--- src/rtl/instr_fetch_unit_pkg.sv ---
// Shared definitions for the instruction fetch unit.
//   XLEN              : data / address word width
//   RESET_PC_DEFAULT  : default first fetch address after reset
//   PC_INC_4/PC_INC_8 : single-word and fetch-pair address increments
//   PC_ALIGN_MASK     : clears the byte offset of a fetch address
//   fq_entry_t        : one instruction queue slot {instr, pc}
package instr_fetch_unit_pkg;

   localparam int          XLEN             = 32;
   localparam logic [31:0] RESET_PC_DEFAULT = 32'h0000_0000;
   localparam logic [31:0] PC_INC_4         = 32'd4;
   localparam logic [31:0] PC_INC_8         = 32'd8;
   localparam logic [31:0] PC_ALIGN_MASK    = 32'hFFFF_FFFC;

   typedef struct packed {
      logic [XLEN-1:0] instr;
      logic [XLEN-1:0] pc;
   } fq_entry_t;

endpackage

--- src/rtl/instr_fetch_unit_fetch_queue.sv ---
// fetch_queue: 2-write / 1-read circular instruction buffer.
//   clk, rst_n   : clock, asynchronous active-low reset
//   flush_i      : drop all entries and zero both pointers
//   push_i       : write wr0_i then wr1_i into two consecutive slots
//   pop_i        : retire the head entry
//   wr0_i, wr1_i : entries written on push
//   head_o       : head entry, zero whenever the queue is empty
//   count_o      : number of valid entries, 0..QDEPTH
// The caller guarantees a push only when two slots are free and a pop
// only when the queue is non-empty; fullness is tracked by count alone.
module fetch_queue
   import instr_fetch_unit_pkg::*;
#(
   parameter  int QDEPTH = 4,
   localparam int PW     = $clog2(QDEPTH),
   localparam int CW     = $clog2(QDEPTH + 1)
) (
   input  logic          clk,
   input  logic          rst_n,
   input  logic          flush_i,
   input  logic          push_i,
   input  logic          pop_i,
   input  fq_entry_t     wr0_i,
   input  fq_entry_t     wr1_i,
   output fq_entry_t     head_o,
   output logic [CW-1:0] count_o
);

   fq_entry_t     entries_q [QDEPTH];
   logic [PW-1:0] rd_ptr_q, rd_ptr_d;
   logic [PW-1:0] wr_ptr_q, wr_ptr_d;
   logic [CW-1:0] count_q, count_d;
   logic          wr_en;

   assign wr_en = push_i && !flush_i;

   // QDEPTH is a power of two, so pointer arithmetic wraps naturally.
   always_comb begin
      rd_ptr_d = rd_ptr_q;
      wr_ptr_d = wr_ptr_q;
      count_d  = count_q;
      if (flush_i) begin
         rd_ptr_d = '0;
         wr_ptr_d = '0;
         count_d  = '0;
      end else begin
         if (push_i) wr_ptr_d = wr_ptr_q + PW'(2);
         if (pop_i)  rd_ptr_d = rd_ptr_q + PW'(1);
         count_d = count_q + (push_i ? CW'(2) : CW'(0)) - (pop_i ? CW'(1) : CW'(0));
      end
   end

   always_ff @(posedge clk or negedge rst_n) begin
      if (!rst_n) begin
         rd_ptr_q <= '0;
         wr_ptr_q <= '0;
         count_q  <= '0;
      end else begin
         rd_ptr_q <= rd_ptr_d;
         wr_ptr_q <= wr_ptr_d;
         count_q  <= count_d;
      end
   end

   // Storage needs no reset: the head output is gated by count.
   always_ff @(posedge clk) begin
      if (wr_en) begin
         entries_q[wr_ptr_q]          <= wr0_i;
         entries_q[wr_ptr_q + PW'(1)] <= wr1_i;
      end
   end

   assign head_o  = (count_q != '0) ? entries_q[rd_ptr_q] : '0;
   assign count_o = count_q;

endmodule

--- src/rtl/instr_fetch_unit.sv ---
// instr_fetch_unit: fetches instruction pairs into a small queue and
// presents them one per cycle to decode.
//   clk, rst_n            : clock, asynchronous active-low reset
//   imem_addr             : word-aligned fetch address (fetch_pc)
//   imem_rd, imem_rd2     : words at imem_addr and imem_addr+4 (same cycle)
//   redirect, redirect_pc : taken branch/jump; flush and refetch from target
//   out_valid, out_ready  : head handshake towards decode
//   out_instr, out_pc     : head instruction word and its byte address
module instr_fetch_unit
   import instr_fetch_unit_pkg::*;
#(
   parameter logic [31:0] RESET_PC = RESET_PC_DEFAULT,
   parameter int          QDEPTH   = 4
) (
   input  logic            clk,
   input  logic            rst_n,
   output logic [XLEN-1:0] imem_addr,
   input  logic [XLEN-1:0] imem_rd,
   input  logic [XLEN-1:0] imem_rd2,
   input  logic            redirect,
   input  logic [XLEN-1:0] redirect_pc,
   output logic            out_valid,
   input  logic            out_ready,
   output logic [XLEN-1:0] out_instr,
   output logic [XLEN-1:0] out_pc
);

   localparam int CW = $clog2(QDEPTH + 1);

   logic [XLEN-1:0] fetch_pc_q, fetch_pc_d;
   logic [CW-1:0]   count;
   logic            push;
   logic            pop;
   fq_entry_t       wr0, wr1, head;

   // Push needs two free slots in the registered count; a same-cycle pop
   // is deliberately not credited so the check stays off the decode path.
   assign push      = !redirect && (count <= CW'(QDEPTH - 2));
   assign out_valid = (count != '0) && !redirect;
   assign pop       = out_valid && out_ready;

   assign wr0 = '{instr: imem_rd,  pc: fetch_pc_q};
   assign wr1 = '{instr: imem_rd2, pc: fetch_pc_q + PC_INC_4};

   always_comb begin
      fetch_pc_d = fetch_pc_q;
      if (redirect) begin
         fetch_pc_d = redirect_pc & PC_ALIGN_MASK;
      end else if (push) begin
         fetch_pc_d = fetch_pc_q + PC_INC_8;
      end
   end

   always_ff @(posedge clk or negedge rst_n) begin
      if (!rst_n) begin
         fetch_pc_q <= RESET_PC & PC_ALIGN_MASK;
      end else begin
         fetch_pc_q <= fetch_pc_d;
      end
   end

   fetch_queue #(
      .QDEPTH (QDEPTH)
   ) u_fetch_queue (
      .clk     (clk),
      .rst_n   (rst_n),
      .flush_i (redirect),
      .push_i  (push),
      .pop_i   (pop),
      .wr0_i   (wr0),
      .wr1_i   (wr1),
      .head_o  (head),
      .count_o (count)
   );

   assign imem_addr = fetch_pc_q;
   assign out_instr = head.instr;
   assign out_pc    = head.pc;

endmodule
--- config.mk ---
export PLATFORM = asap7
export DESIGN_NAME = instr_fetch_unit
export DESIGN_NICKNAME = d
export VERILOG_FILES = /design/src/rtl/instr_fetch_unit_pkg.sv /design/src/rtl/instr_fetch_unit_fetch_queue.sv /design/src/rtl/instr_fetch_unit.sv
export SDC_FILE = /design/constraint.sdc
export NUM_CORES = 1
export LEC_CHECK = 0
export ABC_AREA = 1
export ABC_CLOCK_PERIOD_IN_PS = 290
export BUFFER_PORTS_ARGS = -buffer_cell BUFx4_ASAP7_75t_R
export CAP_MARGIN = 10
export CORE_MARGIN = 1.5
export CORE_UTILIZATION = 50
export CORNER = BC
export CTS_BUF_LIST = BUFx8_ASAP7_75t_R
export DETAILED_ROUTE_END_ITERATION = 7
export MAX_ROUTING_LAYER = M5
export PLACE_DENSITY = 0.72
export SLEW_MARGIN = 20
export SYNTH_ARGS = -nofsm -noshare
export SYNTH_HDL_FRONTEND = slang
export SYNTH_SLANG_ARGS = --single-unit
--- constraint.sdc ---
# times in ps, capacitances in fF
create_clock -name clk -period 290 [get_ports clk]
set_clock_uncertainty 5 [all_clocks]
set_input_delay 14.5 -clock clk [delete_from_list [all_inputs] [get_ports clk]]
set_output_delay 14.5 -clock clk [all_outputs]
set_load 1 [all_outputs]
--- asap7_excerpts/config.mk ---
# Excerpt of asap7/config.mk
# A value set with ?= is a default, which the design's own settings replace.
export DONT_USE_CELLS          = *x1p*_ASAP7* *xp*_ASAP7*
export DONT_USE_CELLS          += SDF* ICG*
export IO_PLACER_H             ?= M4
export IO_PLACER_V             ?= M5
export MIN_ROUTING_LAYER       ?= M2
export MIN_CLK_ROUTING_LAYER   ?= M4
export MAX_ROUTING_LAYER       ?= M7
--- asap7_excerpts/tech.lef ---
# Excerpt of asap7/lef/asap7_tech_1x_201209.lef
LAYER M1
  TYPE ROUTING ;
  DIRECTION VERTICAL ;
  PITCH 0.036 ;
  WIDTH 0.018 ;
END M1
LAYER M2
  TYPE ROUTING ;
  DIRECTION HORIZONTAL ;
  WIDTH 0.018 ;
  PITCH 0.045 0.036 ;
END M2
LAYER M3
  TYPE ROUTING ;
  DIRECTION VERTICAL ;
  PITCH 0.036 ;
  WIDTH 0.018 ;
END M3
LAYER M4
  TYPE ROUTING ;
  DIRECTION HORIZONTAL ;
  PITCH 0.048 ;
  WIDTH 0.024 ;
END M4
LAYER M5
  TYPE ROUTING ;
  DIRECTION VERTICAL ;
  PITCH 0.048 ;
  WIDTH 0.024 ;
END M5
LAYER M6
  TYPE ROUTING ;
  DIRECTION HORIZONTAL ;
  PITCH 0.064 ;
  WIDTH 0.032 ;
END M6
LAYER M7
  TYPE ROUTING ;
  DIRECTION VERTICAL ;
  PITCH 0.064 ;
  WIDTH 0.032 ;
  TYPE ROUTING ;
  DIRECTION VERTICAL ;
END M7
# Excerpt of asap7/lef/asap7sc7p5t_28_R_1x_220121a.lef
SITE asap7sc7p5t
  CLASS CORE ;
  SIZE 0.054 BY 0.270 ;
END asap7sc7p5t
--- asap7_excerpts/setRC.tcl ---
# Excerpt of asap7/setRC.tcl
# Resistance in kohm and capacitance in fF, per um of wire. Final timing uses extracted values instead.
set_layer_rc -layer M2 -resistance 4.62311E-02 -capacitance 1.84542E-01
set_layer_rc -layer M3 -resistance 3.63251E-02 -capacitance 1.53955E-01
set_layer_rc -layer M4 -resistance 2.03083E-02 -capacitance 1.89434E-01
set_layer_rc -layer M5 -resistance 1.93005E-02 -capacitance 1.71593E-01
set_layer_rc -layer M6 -resistance 1.18619E-02 -capacitance 1.76146E-01
set_layer_rc -layer M7 -resistance 1.25311E-02 -capacitance 1.47030E-01
set_wire_rc -signal -resistance 3.23151E-02 -capacitance 1.73323E-01
set_wire_rc -clock -resistance 5.13971E-02 -capacitance 1.44549E-01
--- asap7_excerpts/cells.lib ---
/* Excerpt of the cell library that the flow read, with its values unchanged. Cells: for some kinds
   of gate, the type with the most instances after synthesis of the first run. It also covers part
   of the worst setup path after synthesis of the first run. Delay tables are given for some arcs of
   that path, cut to the rows and columns near its slews and loads. Further tables are examples,
   with their first few index points only. Units and nominal conditions, the same in each file, are
   given once. Everything else is left out. */
/* asap7/lib/NLDM/asap7sc7p5t_AO_RVT_FF_nldm_211120.lib.gz */
library (asap7sc7p5t_AO_RVT_FF_nldm_211120) {
  delay_model : table_lookup;
  capacitive_load_unit (1,ff);
  leakage_power_unit : "1pW";
  time_unit : "1ps";
  voltage_unit : "1V";
  nom_temperature : 0;
  nom_voltage : 0.77;
  operating_conditions (PVT_0P77V_0C) {
    process : 1;
    temperature : 0;
    voltage : 0.77;
  }
  lu_table_template (delay_template_7x7_x1) {
    variable_1 : input_net_transition;
    variable_2 : total_output_net_capacitance;
  }
  cell (AO21x1_ASAP7_75t_R) {
    area : 0.08748;
    leakage_power () {
      value : 82.0151;
    }
    pin (Y) {
      direction : output;
      function : "(A1 * A2) + (B)";
    }
    pin (A1) {
      direction : input;
      capacitance : 0.620008;
      rise_capacitance : 0.620008;
      fall_capacitance : 0.611597;
    }
    pin (A2) {
      direction : input;
      capacitance : 0.634173;
      rise_capacitance : 0.634173;
      fall_capacitance : 0.634001;
    }
    pin (B) {
      direction : input;
      capacitance : 0.634463;
      rise_capacitance : 0.626818;
      fall_capacitance : 0.634463;
    }
  }
  cell (AOI21x1_ASAP7_75t_R) {
    area : 0.11664;
    pin (Y) {
      direction : output;
      function : "(!A1 * !B) + (!A2 * !B)";
      timing () {
        related_pin : "A2";
        timing_sense : negative_unate;
        timing_type : combinational;
        cell_fall (delay_template_7x7_x1) {
          index_1 ("10, 20");
          index_2 ("0.72, 1.44, 2.88");
          values ( \
            "6.92913, 8.51255, 11.4528", \
            "8.257, 10.0469, 13.3079" \
          );
        }
      }
    }
    pin (A1) {
      direction : input;
      capacitance : 1.23979;
      rise_capacitance : 1.22328;
      fall_capacitance : 1.23979;
    }
    pin (A2) {
      direction : input;
      capacitance : 1.08977;
      rise_capacitance : 1.08884;
      fall_capacitance : 1.08977;
    }
    pin (B) {
      direction : input;
      capacitance : 1.24162;
      rise_capacitance : 1.24162;
      fall_capacitance : 1.23913;
    }
  }
}
/* asap7/lib/NLDM/asap7sc7p5t_SIMPLE_RVT_FF_nldm_211120.lib.gz */
library (asap7sc7p5t_SIMPLE_RVT_FF_nldm_250407) {
  lu_table_template (delay_template_7x7) {
    variable_1 : input_net_transition;
    variable_2 : total_output_net_capacitance;
  }
  cell (AND2x2_ASAP7_75t_R) {
    area : 0.08748;
    pin (Y) {
      direction : output;
      function : "(A * B)";
      timing () {
        related_pin : "A";
        timing_sense : positive_unate;
        timing_type : combinational;
        cell_fall (delay_template_7x7) {
          index_1 ("20, 40");
          index_2 ("1.44, 2.88");
          values ( \
            "19.8157, 22.0731", \
            "25.0816, 27.4386" \
          );
        }
      }
    }
    pin (A) {
      direction : input;
      capacitance : 0.565527;
      rise_capacitance : 0.565527;
      fall_capacitance : 0.554236;
    }
    pin (B) {
      direction : input;
      capacitance : 0.577011;
      rise_capacitance : 0.576139;
      fall_capacitance : 0.577011;
    }
  }
  cell (NAND2x2_ASAP7_75t_R) {
    area : 0.1458;
    pin (Y) {
      direction : output;
      function : "(!A) + (!B)";
      timing () {
        related_pin : "B";
        timing_sense : negative_unate;
        timing_type : combinational;
        cell_rise (delay_template_7x7) {
          index_1 ("20, 40");
          index_2 ("5.76, 11.52, 23.04");
          values ( \
            "17.418, 25.23, 40.6147", \
            "22.9483, 32.1045, 47.5638" \
          );
        }
      }
    }
    pin (A) {
      direction : input;
      capacitance : 2.09909;
      rise_capacitance : 2.09909;
      fall_capacitance : 2.03619;
    }
    pin (B) {
      direction : input;
      capacitance : 2.22176;
      rise_capacitance : 2.21795;
      fall_capacitance : 2.22176;
    }
  }
  cell (NOR2x1_ASAP7_75t_R) {
    area : 0.08748;
    cell_leakage_power : 45.8729;
    leakage_power () {
      value : 45.8729;
    }
    pin (Y) {
      direction : output;
      function : "(!A * !B)";
    }
    pin (A) {
      direction : input;
      capacitance : 1.08944;
      rise_capacitance : 1.05275;
      fall_capacitance : 1.08944;
    }
    pin (B) {
      direction : input;
      capacitance : 1.10419;
      rise_capacitance : 1.10419;
      fall_capacitance : 1.10223;
    }
  }
  cell (XOR2x2_ASAP7_75t_R) {
    area : 0.16038;
    pin (Y) {
      direction : output;
      function : "(A * !B) + (!A * B)";
      timing () {
        related_pin : "A";
        timing_sense : non_unate;
        timing_type : combinational;
        cell_rise (delay_template_7x7) {
          index_1 ("5, 10");
          index_2 ("1.44, 2.88");
          values ( \
            "23.4709, 26.0977", \
            "24.9618, 27.5928" \
          );
        }
      }
    }
    pin (A) {
      direction : input;
      capacitance : 0.995826;
      rise_capacitance : 0.918719;
      fall_capacitance : 0.995826;
    }
    pin (B) {
      direction : input;
      capacitance : 1.08174;
      rise_capacitance : 1.08174;
      fall_capacitance : 1.0752;
    }
  }
}
/* asap7/lib/NLDM/asap7sc7p5t_SEQ_RVT_FF_nldm_220123.lib */
library (asap7sc7p5t_SEQ_RVT_FF_nldm_220123) {
  lu_table_template (delay_template_7x7) {
    variable_1 : input_net_transition;
    variable_2 : total_output_net_capacitance;
  }
  power_lut_template (passive_power_template_7x1) {
    variable_1 : input_transition_time;
  }
  cell (DFFASRHQNx1_ASAP7_75t_R) {
    area : 0.37908;
    pin (QN) {
      direction : output;
      function : "IQN";
      timing () {
        related_pin : "CLK";
        timing_sense : non_unate;
        timing_type : rising_edge;
        cell_rise (delay_template_7x7) {
          index_1 ("5, 10, 20");
          index_2 ("2.88, 5.76, 11.52");
          values ( \
            "46.3054, 55.9834, 72.4464", \
            "47.8334, 57.5094, 74.0094", \
            "50.5411, 60.2201, 76.7139" \
          );
        }
      }
    }
    pin (CLK) {
      direction : input;
      capacitance : 0.503152;
      rise_capacitance : 0.503152;
      fall_capacitance : 0.502958;
    }
    pin (D) {
      direction : input;
      capacitance : 0.623429;
      rise_capacitance : 0.623429;
      fall_capacitance : 0.620511;
    }
    pin (RESETN) {
      direction : input;
      capacitance : 0.802909;
      rise_capacitance : 0.802909;
      fall_capacitance : 0.800303;
    }
    pin (SETN) {
      direction : input;
      capacitance : 1.16446;
      rise_capacitance : 1.16211;
      fall_capacitance : 1.16446;
    }
    ff (IQN,IQNN) {
      clear : "!SETN";
      clocked_on : "CLK";
      next_state : "!D";
      preset : "!RESETN";
    }
  }
  cell (DFFHQNx1_ASAP7_75t_R) {
    area : 0.2916;
    leakage_power () {
      value : 150.698;
    }
    pin (QN) {
      direction : output;
      function : "IQN";
    }
    pin (CLK) {
      direction : input;
      capacitance : 0.52201;
      rise_capacitance : 0.517449;
      fall_capacitance : 0.52201;
      internal_power () {
        when : "(!D * !QN)";
        fall_power (passive_power_template_7x1) {
          index_1 ("5, 10, 20");
          values ( \
            "0.729938, 0.724046, 0.718802" \
          );
        }
      }
    }
    pin (D) {
      direction : input;
      capacitance : 0.62135;
      rise_capacitance : 0.62135;
      fall_capacitance : 0.619256;
    }
    ff (IQN,IQNN) {
      clocked_on : "CLK";
      next_state : "!D";
    }
  }
}
## After elaboration in Yosys (flattened, before gate mapping)

Memories as Yosys holds them, arrays and structs flattened.
Cells that the tools add are included.

- Register bits: 39
- Memory bits (writable): 256
- Input port bits: 100
- Output and inout port bits: 97
- Logic and storage cells: 33
- Memories kept: 1

- Add/subtract/negate cells: 7
- Magnitude comparators: 1
- Muxes and demuxes: 12
- Reduce and logical (&&, ||, !) cells: 8

Memory list:

| name | words | bits a word | rd ports | clocked after Yosys merged registers in | write ports | RTL line | RTL |
|---|---|---|---|---|---|---|---|
| u_fetch_queue.entries_q | 4 | 64 | 1 | 0 | 2 | instr_fetch_unit_fetch_queue.sv:29 | `fq_entry_t entries_q [QDEPTH];` |

Operators with widths:

| operator | number |
|---|---|
| $mux 32 | 2 |
| $mux 64 | 1 |
| $add 32x3->32 const B | 1 |
| $add 32x4->32 const B | 1 |
| $mux 2 | 5 |
| $add 2x1->2 const B | 2 |
| $logic_and 1x1->1 | 4 |
| $reduce_bool 2->1 | 2 |
| $add 3x3->3 | 1 |
| $le 3x2->1 const B | 1 |
| $mux 1 | 3 |
| $mux 3 | 1 |
| $reduce_bool 3->1 | 1 |
| $sub 3x3->3 | 1 |
| $add 2x2->2 const B | 1 |
| $logic_not 1->1 | 1 |

## Longest topological paths before layout

Gate-level depths: netlist of the first run.

- Depth in word-level cells: 6
- Depth in mapped cells: 9
- Mapped depth without buffers: 8

## Cells and area by module

From an unflattened synthesis of the first run, not the netlist that was laid out.

- Cells, all modules: 1,713
- Area, all modules: 223.963 um2

By module, submodules not included:

| module | times used | cells an instance | area an instance (um2) | sequential area each (um2) |
|---|---|---|---|---|
| fetch_queue | 1 | 1,371 | 180.909 | 76.924 |
| instr_fetch_unit | 1 | 342 | 43.055 | 11.372 |

## Worst setup path before layout of the first run

OpenSTA, ideal clock, no wires.

- Path type: register to register
- Start point: register fetch_pc_q[3] (netlist: imem_addr[3])
- End point: memory u_fetch_queue.entries_q[1][19] (netlist name)
- Library setup time: 14.9 ps
- Data arrival time: 192.4 ps
- Data required time: 270.1 ps
- Slack: 77.7 ps
- Stages on the path, launching flop included: 8
- Path buffers: 0
- Clock period less this slack: 212.3 ps
- Cells stage by stage: DFFASRHQNx1 -> NOR2x2 -> NAND2x2 -> NOR2x2 -> AND2x2 -> XOR2x2 -> AOI21x1 -> AOI21x1

RTL lines:

| item | RTL line | RTL |
|---|---|---|
| start, declared | instr_fetch_unit.sv:30 | `logic [XLEN-1:0] fetch_pc_q, fetch_pc_d;` |
| start signal, assigned | instr_fetch_unit.sv:56 | `fetch_pc_q <= RESET_PC & PC_ALIGN_MASK;` |
| start signal, assigned | instr_fetch_unit.sv:58 | `fetch_pc_q <= fetch_pc_d;` |
| end, declared | instr_fetch_unit_fetch_queue.sv:29 |  |

## Final worst setup path of the first run

- Start point: register u_fetch_queue.count_q[0] (netlist: u_fetch_queue.count_o[0])
- End point: output port out_instr[26]

- Longest elaborated chain between the ends: 2

RTL lines:

| item | RTL line | RTL |
|---|---|---|
| start, declared | instr_fetch_unit_fetch_queue.sv:32 | `logic [CW-1:0] count_q, count_d;` |
| start signal, assigned | instr_fetch_unit_fetch_queue.sv:61 | `count_q <= count_d;` |
| $reduce_bool 3->1 | instr_fetch_unit_fetch_queue.sv:73 | `assign head_o = (count_q != '0) ? entries_q[rd_ptr_q] : '0;` |
| $mux 64 | instr_fetch_unit_fetch_queue.sv:73 |  |
| end, declared | instr_fetch_unit.sv:24 | `output logic [XLEN-1:0] out_instr,` |

No other way between the ends.

## The excerpt's cells in the synthesized netlist of the first run

Instances and area:

| library cell | number | total area (um2) |
|---|---|---|
| AO21x1 | 484 | 42.340 |
| DFFHQNx1 | 248 | 72.317 |
| NOR2x1 | 243 | 21.258 |
| AOI21x1 | 122 | 14.230 |
| AND2x2 | 58 | 5.074 |
| DFFASRHQNx1 | 36 | 13.647 |
| XOR2x2 | 19 | 3.047 |
| NAND2x2 | 9 | 1.312 |
| other types (26) | 331 | 29.904 |
| all cells | 1,550 | 203.129 |

## Worst setup path after synthesis of the first run, arc by arc

OpenSTA, ideal clock, no wires.

- Path type: register to register
- Launch clock arrival: 0.0 ps

Arcs:

| library cell | pins | edges | slew at the input (ps) | fanout | load capacitance (fF) | arc delay (ps) |
|---|---|---|---|---|---|---|
| DFFASRHQNx1 | CLK->QN | rise->rise | 0.0 | 4 | 6.03 | 55.2 |
| NOR2x2 | A->Y | rise->fall | 45.4 | 6 | 7.34 | 25.0 |
| NAND2x2 | B->Y | fall->rise | 30.2 | 5 | 7.35 | 22.6 |
| NOR2x2 | A->Y | rise->fall | 29.8 | 8 | 7.29 | 21.3 |
| AND2x2 | A->Y | fall->fall | 26.6 | 2 | 2.09 | 22.6 |
| XOR2x2 | A->Y | fall->rise | 9.3 | 2 | 1.71 | 25.2 |
| AOI21x1 | A2->Y | rise->fall | 10.1 | 2 | 2.18 | 10.0 |
| AOI21x1 | A2->Y | fall->rise | 20.9 | 1 | 0.62 | 10.4 |

- Data arrival time: 192.4 ps
- Data required time: 270.1 ps
- Slack: 77.7 ps

==> results of run 1 <==
[state kept, by name, summed over array words and instances (netlist names)]
| register | cells |
|---|---|
| u_fetch_queue.wr_ptr_q | 1 |
| imem_addr | 30 |
| u_fetch_queue.entries_q | 248 |
| u_fetch_queue.count_o | 3 |
| u_fetch_queue.rd_ptr_q | 2 |
[power by group through the flow]
stage                     Sequential, mW  Combinational (mW)  Clock [mW]
after global placement              3.26                3.31           0
after CTS                           3.22                3.65        1.33
after floorplan                     3.20                2.70           0
after global routing                3.26                3.85        1.38
after detailed placement            3.26                3.34           0
final                               3.22                3.68        1.32
[worst register-to-register path, stage delays in order (launching register included)]
cell and delay (ps):
DFFASRHQNx1 52, OA21x2 36, NAND2x2 25, NOR2x2 19, BUFx6f 31, NOR2x1 50, AO21x1 15, BUFx2 14
[per-stage QoR]
stage / area, um2 / cells / power [mW]
final: 260.9 / 2296 / 8.222
after detailed placement: 222.8 / 1841 / 6.601
after global routing: 260.9 / 2296 / 8.500
after global placement: 222.8 / 1841 / 6.574
after CTS: 260.0 / 2288 / 8.203
after floorplan: 204.8 / 1588 / 5.901
[how the worst max path moves through the flow]
stage,start,end,slack (ps),cells after the start
2_1_floorplan,imem_addr[3]$_DFFE_PN0P_,u_fetch_queue.entries_q[1][19]$_DFFE_PP_,78,7
3_3_place_gp,u_fetch_queue.count_o[0]$_DFF_PN0_,u_fetch_queue.entries_q[1][27]$_DFFE_PP_,50,6
3_5_place_dp,u_fetch_queue.count_o[0]$_DFF_PN0_,u_fetch_queue.entries_q[1][27]$_DFFE_PP_,48,6
4_1_cts,u_fetch_queue.rd_ptr_q[0]$_DFFE_PN0P_,out_instr[29],4,6
5_1_grt,u_fetch_queue.count_o[0]$_DFF_PN0_,out_instr[27],1,4
6_report,u_fetch_queue.count_o[0]$_DFF_PN0_,out_instr[26],10,4
[logic make-up after synthesis]
logic type / Yosys count / share of synthesized area, %
AOI/OAI and AO/OA: 676 / 32.06
DFF: 284 / 42.32
xor gates and xnor gates: 20 / 1.586
other: 2 / 0.04307
and+or+nand+nor: 394 / 17.94
buffers and inverters: 174 / 6.044
[area by class of cell]
class / instances / area (um2)
fill: 1989 / 141.6
multi-input combinational: 1090 / 104.8
sequential: 284 / 85.96
timing repair buffer: 617 / 52.18
clock buffer: 48 / 8.398
tap: 148 / 4.316
inverter: 52 / 2.508
tie: 40 / 1.750
clock inverter: 16 / 0.8748
timing repair inverter: 1 / 0.05832
[layout by cell type (no fill, tap or decap), types with 19 or more instances in the layout]
cell type	n
AND2x2	58
AO21x1	484
AOI21x1	122
BUFx2	387
BUFx3	23
BUFx4	190
BUFx8	48
DFFASRHQNx1	36
DFFHQNx1	248
INVx1	46
INVx2	19
NAND2x1	50
NOR2x1	243
OAI21x1	39
TIEHIx1	36
XOR2x2	19
[routing by layer]
layer,up-vias,GRT usage (%),wire (um)
M2,8631,25.15,1846
M6,0,-,0
M3,935,23.33,2450
M5,0,2.471,161
M1,6329,-,-
M4,147,3.073,517
M7,-,-,0
[synth_stat cells]
cell type / n
NAND2x2: 9
OAI21x1: 39
AO22x1: 13
NOR2x2: 9
AOI221x1: 1
BUFx3: 16
OR2x2: 2
AO21x1: 484
XOR2x2: 19
BUFx6f: 3
AO32x1: 1
BUFx4f: 11
DFFASRHQNx1: 36
NOR3x2: 1
AND3x1: 8
TIEHIx1: 1
NAND2x1: 50
NOR2x1: 243
AND4x1: 4
AOI21x1: 122
OR4x1: 1
NOR3x1: 1
BUFx2: 92
AO221x1: 1
XOR2x1: 1
AOI22x1: 7
INVx1: 42
NAND3x1: 8
INVx2: 8
AND2x2: 58
OA21x2: 8
INVx3: 2
DFFHQNx1: 248
TIELOx1: 1
[repair_timing]
| action | 4_1_cts | 5_1_grt |
|---|---|---|
| setup endpoints to repair | 0 | 35 |
| endpoints found under the hold margin | 199 | 4 |
| resized for setup | 0 | 9 |
| hold buffers | 383 | 4 |
| setup buffers | 0 | 3 |
==> summary.md, run 1 <==
| Metric | Value |
|---|---|
| Status | finished clean |
| Clock root cell | BUFx8 |
| Clock Pin Slew Worst Setup and Hold Paths | around 11 ps |
| Syn Std Cell Area | just over 200 um2 |
| WP buf/inv | 2 |
| Pre-Repair DR Iteration Count | 4 |
| Post-synthesis sequential area ratio | between 40% and 50% |
| Detailed-route wire length | between 4000 and 5000 um |
| Startpoint types | flip-flop |
| Reg-to-Reg Start | u_fetch_queue.count_o[1]$_DFF_PN0_ |
| Sequential share of power | 39.2% |
| Combinational fraction of design power | roughly 45% |
| Worst Tran Pin Value | 124.8 ps |
| Reg-to-Reg End | u_fetch_queue.entries_q[2][55]$_DFFE_PP_ |
| Clk buf depth | 3 |
| Cells after Synth | 1550 |
| Req. time, crit path | ~270 ps |
| DIE HEIGHT | about 23 um |
| Effective utilization at floorplan | 50.47% |
| GR Util All Layers | 14.49% |
| TritonCTS buffer count | 36 |
| Via count | ~16000 |
| N_diodes | 0 |
| Setup TNS | 0 ps |
| CP delay by family, top | buffers and inverters |
| Synth warnings | 1 |
| I/O Buffers | 190 |
| Worst path max stage delay | 52 ps |
| I/O Pins | 197 |
| Place WS | between 40 and 50 ps |
| Worst-skew pair later-pin latency | 63 ps |
| CP Max Fanout | 16 |
| Die area | approximately 540 um2 |
| HPWL Detailed | around 3100 um |
| Kind of critical path | flip-flop to output pin |
| Final net count | ~2200 |
| Std cell rows | 74 |
| Slew Limit Fails | 0 |
| Setup violators final | 0 |
| Number of vias per cell | between 6 and 7 |
| Synth top area cells | DFFHQNx1, AO21x1, NOR2x1 |
| Fmax | between 3000 and 4000 MHz |
| Max-cap violations | 0 |
| Vias in the first global route | ~15000 |
| Clock power share | approximately 16% |
| Crit. End Element | output pin |
| Worst hold-check path type | input port to asynchronous set/reset pin |
| Slowest cell on crit path | DFFASRHQNx1 |
| Crit share post-route | between 90% and 100% |
| Final WS setup | 9.607 ps |
| P_sw | 2.743 mW |
| Net Sw Frac | 33.36% |
| R2R Setup Slk | about 35 ps |
| WL per Instance | 2.167 um |
| Post-route ant nets | 0 |
| #FFs+latches synth | 284 |
| Slew margin rel. | between 60% and 70% |
| Die width | 23.16 um |
| Starting DRT DRC Count | roughly 290 |
| RSZ-0062 raised after global routing | false |
| Share of layout cells above drive strength 1 | a little under two fifths |
| Total core area | between 400 and 500 um2 |
| Final core occ | between 60% and 70% |
| Synth-to-layout area growth | 28.42% |
| Minimum clock period | between 200 and 300 ps |
| DR DRC count | 0 |
| Pleak | 149.4 nW |
| Post-synth top area cell | DFFHQNx1 |
| Post-synth top area share | 35.60% |
| TritonCTS Sinks | around 280 |
| Internal | 5.480 mW |
| CP cell instances | AND3x2 > BUFx3 > AOI21x1 > BUFx4 |
| GPL Wtd Cong | ~0.59 |
| Hold Slack | 3.531 ps |
| Reg2Reg Depth | 7 |
| First-pass GRT wire length | just under 8000 um |
| PwrDens | ~32000 mW/mm2 |
| Syn avg cell area | 0.1311 um2 |
| Pin count of the biggest net entering global routing | between 60 and 70 |
| CP arrival | around 260 ps |
| H-Tree Depth | 2 |
| CTS tree | done |
| Grt total ovfl | 0 |
| Worst vdd ir | just over 10 mV |
| Final hold vios | 0 |
| Netlist cell types | 34 |
No activity file was read; power rests on OpenSTA's default activity.
==> run 2: changes to the inputs <==
ABC_AREA = not set   (was 1)
==> summary.md, run 2 <==
| Metric | Value |
|---|---|
| I/O Buffers | 190 (unchanged) |
| Clock root cell | BUFx8 (unchanged) |
| Most frequent cells in the layout | BUFx2, DFFHQNx1, AO21x1, NAND2x1, BUFx4 (was AO21x1, BUFx2, DFFHQNx1, NOR2x1, BUFx4) |
| #FFs+latches synth | 284 (unchanged) |
| Most common cell after layout, fill and taps aside | BUFx2 (was AO21x1) |
| Std cell rows | 74 (unchanged) |
| Detailed-route wire length | 4725 um (was 4975 um) |
| Slew Limit Fails | 0 (unchanged) |
| Pleak | 160.2 nW (was 149.4 nW) |
| Setup violators final | 0 (unchanged) |
| Primary FF master, synth | DFFHQNx1 (unchanged) |
| Number of vias per cell | 6.797 (was 6.987) |
| Final net count | 2249 (was 2222) |
| Max reg flops | 248 (unchanged) |
| Worst vdd ir | 7.239 mV (was 10.14 mV) |
| Pre-Repair DR Iteration Count | 4 (unchanged) |
| Vias in the first global route | 14848 (was 15246) |
| Netlist cell types | 32 (was 34) |
| CP arrival | 266 ps (was 261 ps) |
| Minimum clock period | 285.6 ps (was 280.4 ps) |
| Starting DRT DRC Count | 397 (was 289) |
| Final hold vios | 0 (unchanged) |
| Fraction of registers with async set/reset | 12.68% (unchanged) |
| GR Util All Layers | 13.62% (was 14.49%) |
| Syn avg cell area | 0.1266 um2 (was 0.1311 um2) |
| Die area | 536.2 um2 (unchanged) |
| DIE HEIGHT | 23.16 um (unchanged) |
| Clk buf depth | 3 (unchanged) |
| Slew margin rel. | 57.81% (was 61.01%) |
| Kind of critical path | flip-flop to output pin (unchanged) |
| HPWL Detailed | 2943 um (was 3147 um) |
| Reg2Reg Depth | 7 (unchanged) |
| Worst Tran Pin Value | 135.0 ps (was 124.8 ps) |
| Effective utilization at floorplan | 50.47% (about the same) |
| H-Tree Depth | 2 (unchanged) |
| Synth top area cells | DFFHQNx1, AO21x1, NAND2x1 (was DFFHQNx1, AO21x1, NOR2x1) |
| Final WS setup | 4.355 ps (was 9.607 ps) |
| DR WL M4 | 413 um (was 517 um) |
| I/O Pins | 197 (unchanged) |
| Slowest cell on crit path | DFFASRHQNx1 (unchanged) |
| Post-synth top area share | 35.60% (about the same) |
| Worst hold-check path type | input port to asynchronous set/reset pin (unchanged) |
| Post-synth top area cell | DFFHQNx1 (unchanged) |
| Via count | 15776 (was 16042) |
| PwrDens | 24990 mW/mm2 (was 31520 mW/mm2) |
| Post-synthesis sequential area ratio | 42.32% (about the same) |
| Share of layout cells above drive strength 1 | 50.67% (was 37.01%) |
| Crit share post-route | 98.50% (was 96.69%) |
| Setup repair bufs after CTS | 0 (unchanged) |
| Max-cap violations | 0 (unchanged) |
| N_diodes | 0 (unchanged) |
| Place WS | 45.90 ps (was 47.60 ps) |
| Final core occ | 64.21% (was 64.82%) |
| Die width | 23.16 um (unchanged) |
| TritonCTS Sinks | 284 (unchanged) |
| Cells after Synth | 1604 (was 1550) |
| Post-synth top cells | DFFHQNx1, AO21x1, NAND2x1 (was AO21x1, DFFHQNx1, NOR2x1) |
| Status | finished clean (unchanged) |
| WL M2 | 1857 um (was 1846 um) |
| WL per Instance | 2.036 um (was 2.167 um) |
| Most flop-heavy register | u_fetch_queue.entries_q (unchanged) |
| Most instantiated library cell after synthesis | DFFHQNx1 (was AO21x1) |
| Worst-skew pair later-pin latency | 63 ps (about the same) |
| Setup TNS | 0 ps (unchanged) |
| M3 WL | 2307 um (was 2450 um) |
| GPL Wtd Cong | 0.5743 (was 0.5921) |
| Total core area | 402.4 um2 (unchanged) |
| Pin count of the biggest net entering global routing | 141 (was 64) |
| Worst path max stage delay | 51 ps (was 52 ps) |
| Startpoint types | flip-flop (unchanged) |
| CP cell instances | BUFx8 > BUFx6f > NAND2x1 > OA211x2 > OA21x2 > BUFx4 (was AND3x2 > BUFx3 > AOI21x1 > BUFx4) |
| DR DRC count | 0 (unchanged) |
| First-pass GRT wire length | 7403 um (was 7836 um) |
| Clock Pin Slew Worst Setup and Hold Paths | 12 ps (was 11 ps) |
| Syn Std Cell Area | 203.1 um2 (about the same) |
| Fmax | 3501 MHz (was 3566 MHz) |
| Crit. End Element | output pin (unchanged) |
| CTS tree | done (unchanged) |
| Synth-to-layout area growth | 27.21% (was 28.42%) |
| Synth warnings | 1 (unchanged) |
| TritonCTS buffer count | 35 (was 36) |
| CP Max Fanout | 59 (was 16) |
| Post-route ant nets | 0 (unchanged) |
| Req. time, crit path | 271 ps (about the same) |
| Grt total ovfl | 0 (unchanged) |
[run 2: report_power, final]
| group | internal [mW] | switching, mW |
|---|---|---|
| clock | 0.640 | 0.537 |
| combinational | 1.56 | 0.986 |
| sequential | 2.40 | 0.329 |
| total | 4.60 | 1.85 |
[run 2: cell type report]
cell class / instances / area, um2
Sequential cell: 284 / 85.96
Multi-Input combinational cell: 1026 / 99.93
Timing Repair Buffer: 600 / 51.29
Inverter: 162 / 7.100
Tie cell: 40 / 1.750
Clock inverter: 21 / 1.035
Fill cell: 2030 / 144.1
Tap cell: 148 / 4.316
Clock buffer: 40 / 6.998
[run 2: cells by family (layout without fill, tap and decap cells)]
logic type                count (synthesis)  count (layout)  share of synthesized area (%)
buffers and inverters                   293             823                          8.564
DFF                                     284             284                          42.32
and+or+nand+nor                         491             492                          21.53
xor gates and xnor gates                 35              35                          2.807
other                                     2              40                        0.04307
AOI/OAI and AO/OA                       499             499                          24.73
[run 2: layer usage]
layer | global-route usage [%] | part of all wire [%] | vias up
M1 | - | - | 6334
M2 | 24.23 | 39 | 8536
M3 | 21.80 | 49 | 764
M4 | 2.510 | 8.7 | 142
M5 | 2.209 | 3.1 | 0
M6 | - | 0 | 0
M7 | - | 0 | -
[run 2: worst max-delay path, delay by kind of cell (launching register included)]
kind	cells	cell delay (ps)
flops	1	51
simple gates	1	7
compound gates	2	43
buf+inv	3	79
[run 2: path summary, 6_finish.rpt]
kind	from	to	slack, ps
hold / removal	rst_n	imem_addr[5]$_DFFE_PN0P_	3
hold reg to reg	u_fetch_queue.entries_q[1][5]$_DFFE_PP_	u_fetch_queue.entries_q[1][5]$_DFFE_PP_	40
setup reg to reg	u_fetch_queue.count_o[2]$_DFF_PN0_	u_fetch_queue.entries_q[3][37]$_DFFE_PP_	21
min in group clk	redirect	u_fetch_queue.count_o[2]$_DFF_PN0_	3
max in group asynchronous	rst_n	imem_addr[27]$_DFFE_PN0P_	241
setup / recovery	u_fetch_queue.rd_ptr_q[0]$_DFFE_PN0P_	out_instr[25]	4
[run 2: metrics by stage]
| stage | std cells | power [mW] | hold slack, ps | instance area (um2) |
|---|---|---|---|---|
| after floorplan | 1642 | 4.631 | -7.404 | 204.8 |
| after global placement | 1893 | 5.061 | 21.46 | 223.5 |
| after detailed placement | 1893 | 5.081 | 21.71 | 223.5 |
| after CTS | 2320 | 6.461 | 0.3206 | 258.3 |
| after global routing | 2321 | 6.667 | 0.9238 | 258.4 |
| final | 2321 | 6.456 | 3.261 | 258.4 |
[run 2: timing repair]
action / 4_1_cts / 5_1_grt
resized for setup: 1 / 1
hold buffers: 366 / 0
endpoints found under the hold margin: 203 / 0
pin swaps: 0 / 3
cloned: 0 / 1
setup endpoints to repair: 34 / 34
==> run 3: changes to the inputs <==
CORE_UTILIZATION = 39   (was 50)
GPL_ROUTABILITY_DRIVEN = 0   (was not set)
PLACE_DENSITY = not set   (was 0.72)
==> summary.md, run 3 (same netlist as run 2, synthesis figures left out) <==
| Metric | Value |
|---|---|
| Most frequent cells in the layout | BUFx2, DFFHQNx1, AO21x1, NAND2x1, BUFx4 (unchanged) |
| N_diodes | 0 (unchanged) |
| Worst hold-check path type | input port to asynchronous set/reset pin (unchanged) |
| Share of layout cells above drive strength 1 | 51.16% (was 50.67%) |
| Post-route ant nets | 0 (unchanged) |
| Slew margin rel. | 60.19% (was 57.81%) |
| Pin count of the biggest net entering global routing | 64 (was 141) |
| DR DRC count | 0 (unchanged) |
| WL per Instance | 2.082 um (was 2.036 um) |
| CTS tree | done (unchanged) |
| Setup violators final | 0 (unchanged) |
| I/O Pins | 197 (unchanged) |
| Final WS setup | 13.76 ps (was 4.355 ps) |
| Grt total ovfl | 0 (unchanged) |
| CP arrival | 257 ps (was 266 ps) |
| Slew Limit Fails | 0 (unchanged) |
| Std cell rows | 84 (was 74) |
| Pleak | 160.8 nW (was 160.2 nW) |
| Synth-to-layout area growth | 28.13% (was 27.21%) |
| Fmax | 3620 MHz (was 3501 MHz) |
| Detailed-route wire length | 4920 um (was 4725 um) |
| Die width | 25.82 um (was 23.16 um) |
| CP Max Fanout | 21 (was 59) |
| Total power | 6.443 mW (was 6.456 mW) |
| Final net count | 2274 (was 2249) |
| Number of vias per cell | 6.627 (was 6.797) |
| Crit. End Element | output pin (unchanged) |
| Clock Pin Slew Worst Setup and Hold Paths | 12 ps (about the same) |
| Starting DRT DRC Count | 225 (was 397) |
| TritonCTS buffer count | 35 (unchanged) |
| Final instance area | 260.3 um2 (was 258.4 um2) |
| Place WS | 47.63 ps (was 45.90 ps) |
| Startpoint types | flip-flop (unchanged) |
| Crit share post-route | 95.25% (was 98.50%) |
| Max-cap violations | 0 (unchanged) |
| Status | finished clean (unchanged) |
| Final hold vios | 0 (unchanged) |
| Minimum clock period | 276.2 ps (was 285.6 ps) |
| GR Util All Layers | 11.34% (was 13.62%) |
| Die area | 666.7 um2 (was 536.2 um2) |
| Effective utilization at floorplan | 39.30% (was 50.47%) |
| Req. time, crit path | 271 ps (about the same) |
| DIE HEIGHT | 25.82 um (was 23.16 um) |
| RSZ-0062 raised after global routing | false |
| TritonCTS Sinks | 284 (unchanged) |
| Worst vdd ir | 5.315 mV (was 7.239 mV) |
| Max reg flops | 248 (unchanged) |
| Worst path max stage delay | 51 ps (about the same) |
| Most common cell after layout, fill and taps aside | BUFx2 (unchanged) |
| Worst Tran Pin Value | 127.4 ps (was 135.0 ps) |
| First-pass GRT wire length | 7616 um (was 7403 um) |
| Pre-Repair DR Iteration Count | 4 (unchanged) |
| PwrDens | 24760 mW/mm2 (was 24990 mW/mm2) |
| Worst-skew pair later-pin latency | 64 ps (was 63 ps) |
| H-Tree Depth | 2 (unchanged) |
| Total core area | 516.8 um2 (was 402.4 um2) |
| Clock root cell | BUFx8 (unchanged) |
| Via count | 15660 (was 15776) |
| Vias in the first global route | 14802 (was 14848) |
| Slowest cell on crit path | DFFASRHQNx1 (unchanged) |
| HPWL Detailed | 3124 um (was 2943 um) |
| CP cell instances | INVx1 > OR3x4 > BUFx4f > OA21x2 > BUFx4 (was BUFx8 > BUFx6f > NAND2x1 > OA211x2 > OA21x2 > BUFx4) |
| Area after DPL | 223.5 um2 (about the same) |
| Setup TNS | 0 ps (unchanged) |
| Clk buf depth | 3 (unchanged) |
| I/O Buffers | 190 (unchanged) |
| Most flop-heavy register | u_fetch_queue.entries_q (unchanged) |
| Kind of critical path | flip-flop to output pin (unchanged) |
==> run 3: cell types whose count changed in the layout (fill, tap and decap cells not counted) <==
| cell | before | now |
|---|---|---|
| BUFx12f | 0 | 1 |
| BUFx2 | 366 | 393 |
| BUFx24 | 1 | 0 |
| BUFx3 | 26 | 24 |
| BUFx4 | 190 | 191 |
| BUFx4f | 0 | 1 |
| BUFx8 | 41 | 39 |
| INVx2 | 5 | 3 |
| INVx3 | 2 | 1 |
| INVx4 | 0 | 1 |
| OR3x2 | 3 | 2 |
==> run 3: power breakdown <==
| part | switching [mW] | leakage, nW | internal [mW] |
|---|---|---|---|
| combinational | 0.987 | 112 | 1.56 |
| sequential | 0.328 | 42.2 | 2.40 |
| clock | 0.538 | 6.34 | 0.622 |
| total | 1.85 | 161 | 4.59 |
==> run 3: per-layer routing <==
| layer | track usage [%] | up-vias | wire length (um) |
|---|---|---|---|
| M7 | - | - | 0 |
| M6 | - | 0 | 0 |
| M5 | 2.197 | 0 | 161 |
| M4 | 2.039 | 156 | 373 |
| M3 | 17.59 | 688 | 2312 |
| M2 | 20.53 | 8440 | 2072 |
| M1 | - | 6376 | - |
==> run 3: timing repair <==
action,in CTS,in global routing
setup endpoints to repair,28,42
setup buffers,2,0
hold buffers,393,0
endpoints found under the hold margin,199,0
resized for setup,0,5
==> run 3: worst paths after layout <==
| path | startpoint | end | slack (ps) | depth (start not counted) |
|---|---|---|---|---|
| setup / recovery | u_fetch_queue.count_o[0]$_DFF_PN0_ | out_pc[12] | 14 | 5 |
| hold / removal | rst_n | imem_addr[6]$_DFFE_PN0P_ | 2 | 4 |
| setup reg to reg | imem_addr[9]$_DFFE_PN0P_ | imem_addr[20]$_DFFE_PN0P_ | 33 | 7 |
| hold reg to reg | u_fetch_queue.entries_q[1][6]$_DFFE_PP_ | u_fetch_queue.entries_q[1][6]$_DFFE_PP_ | 40 | 2 |
| max in group asynchronous | rst_n | imem_addr[29]$_DFFE_PN0P_ | 245 | 4 |
| min in group clk | imem_rd[16] | u_fetch_queue.entries_q[0][48]$_DFFE_PP_ | 4 | 5 |
==> run 3: worst max-delay path, delay by kind of cell (launching register included) <==
family / cells / cell delay, ps
buf+inv: 3 / 67
flops: 1 / 51
simple gates: 1 / 49
compound gates: 1 / 20
==> run 3: final cells by class <==
cell class,instances,area [um2]
clock buffers,39,6.823
clock inverters,19,0.9185
fillers,2668,256.6
inverters,162,7.115
multi-input cells,1025,99.83
flip-flops and latches,284,85.96
well taps,168,4.899
tie cells,40,1.750
repair buffers,626,52.95
==> run 3: per-stage QoR <==
stage               utilization (%)  std cells  hold slack (ps)
CTS                           50.32       2363          0.05271
global placement              43.24       1910            22.39
global route                  50.36       2363           0.5439
detailed placement            43.24       1910            21.68
finish                        50.36       2363            2.223
floorplan                         -       1642           -7.404
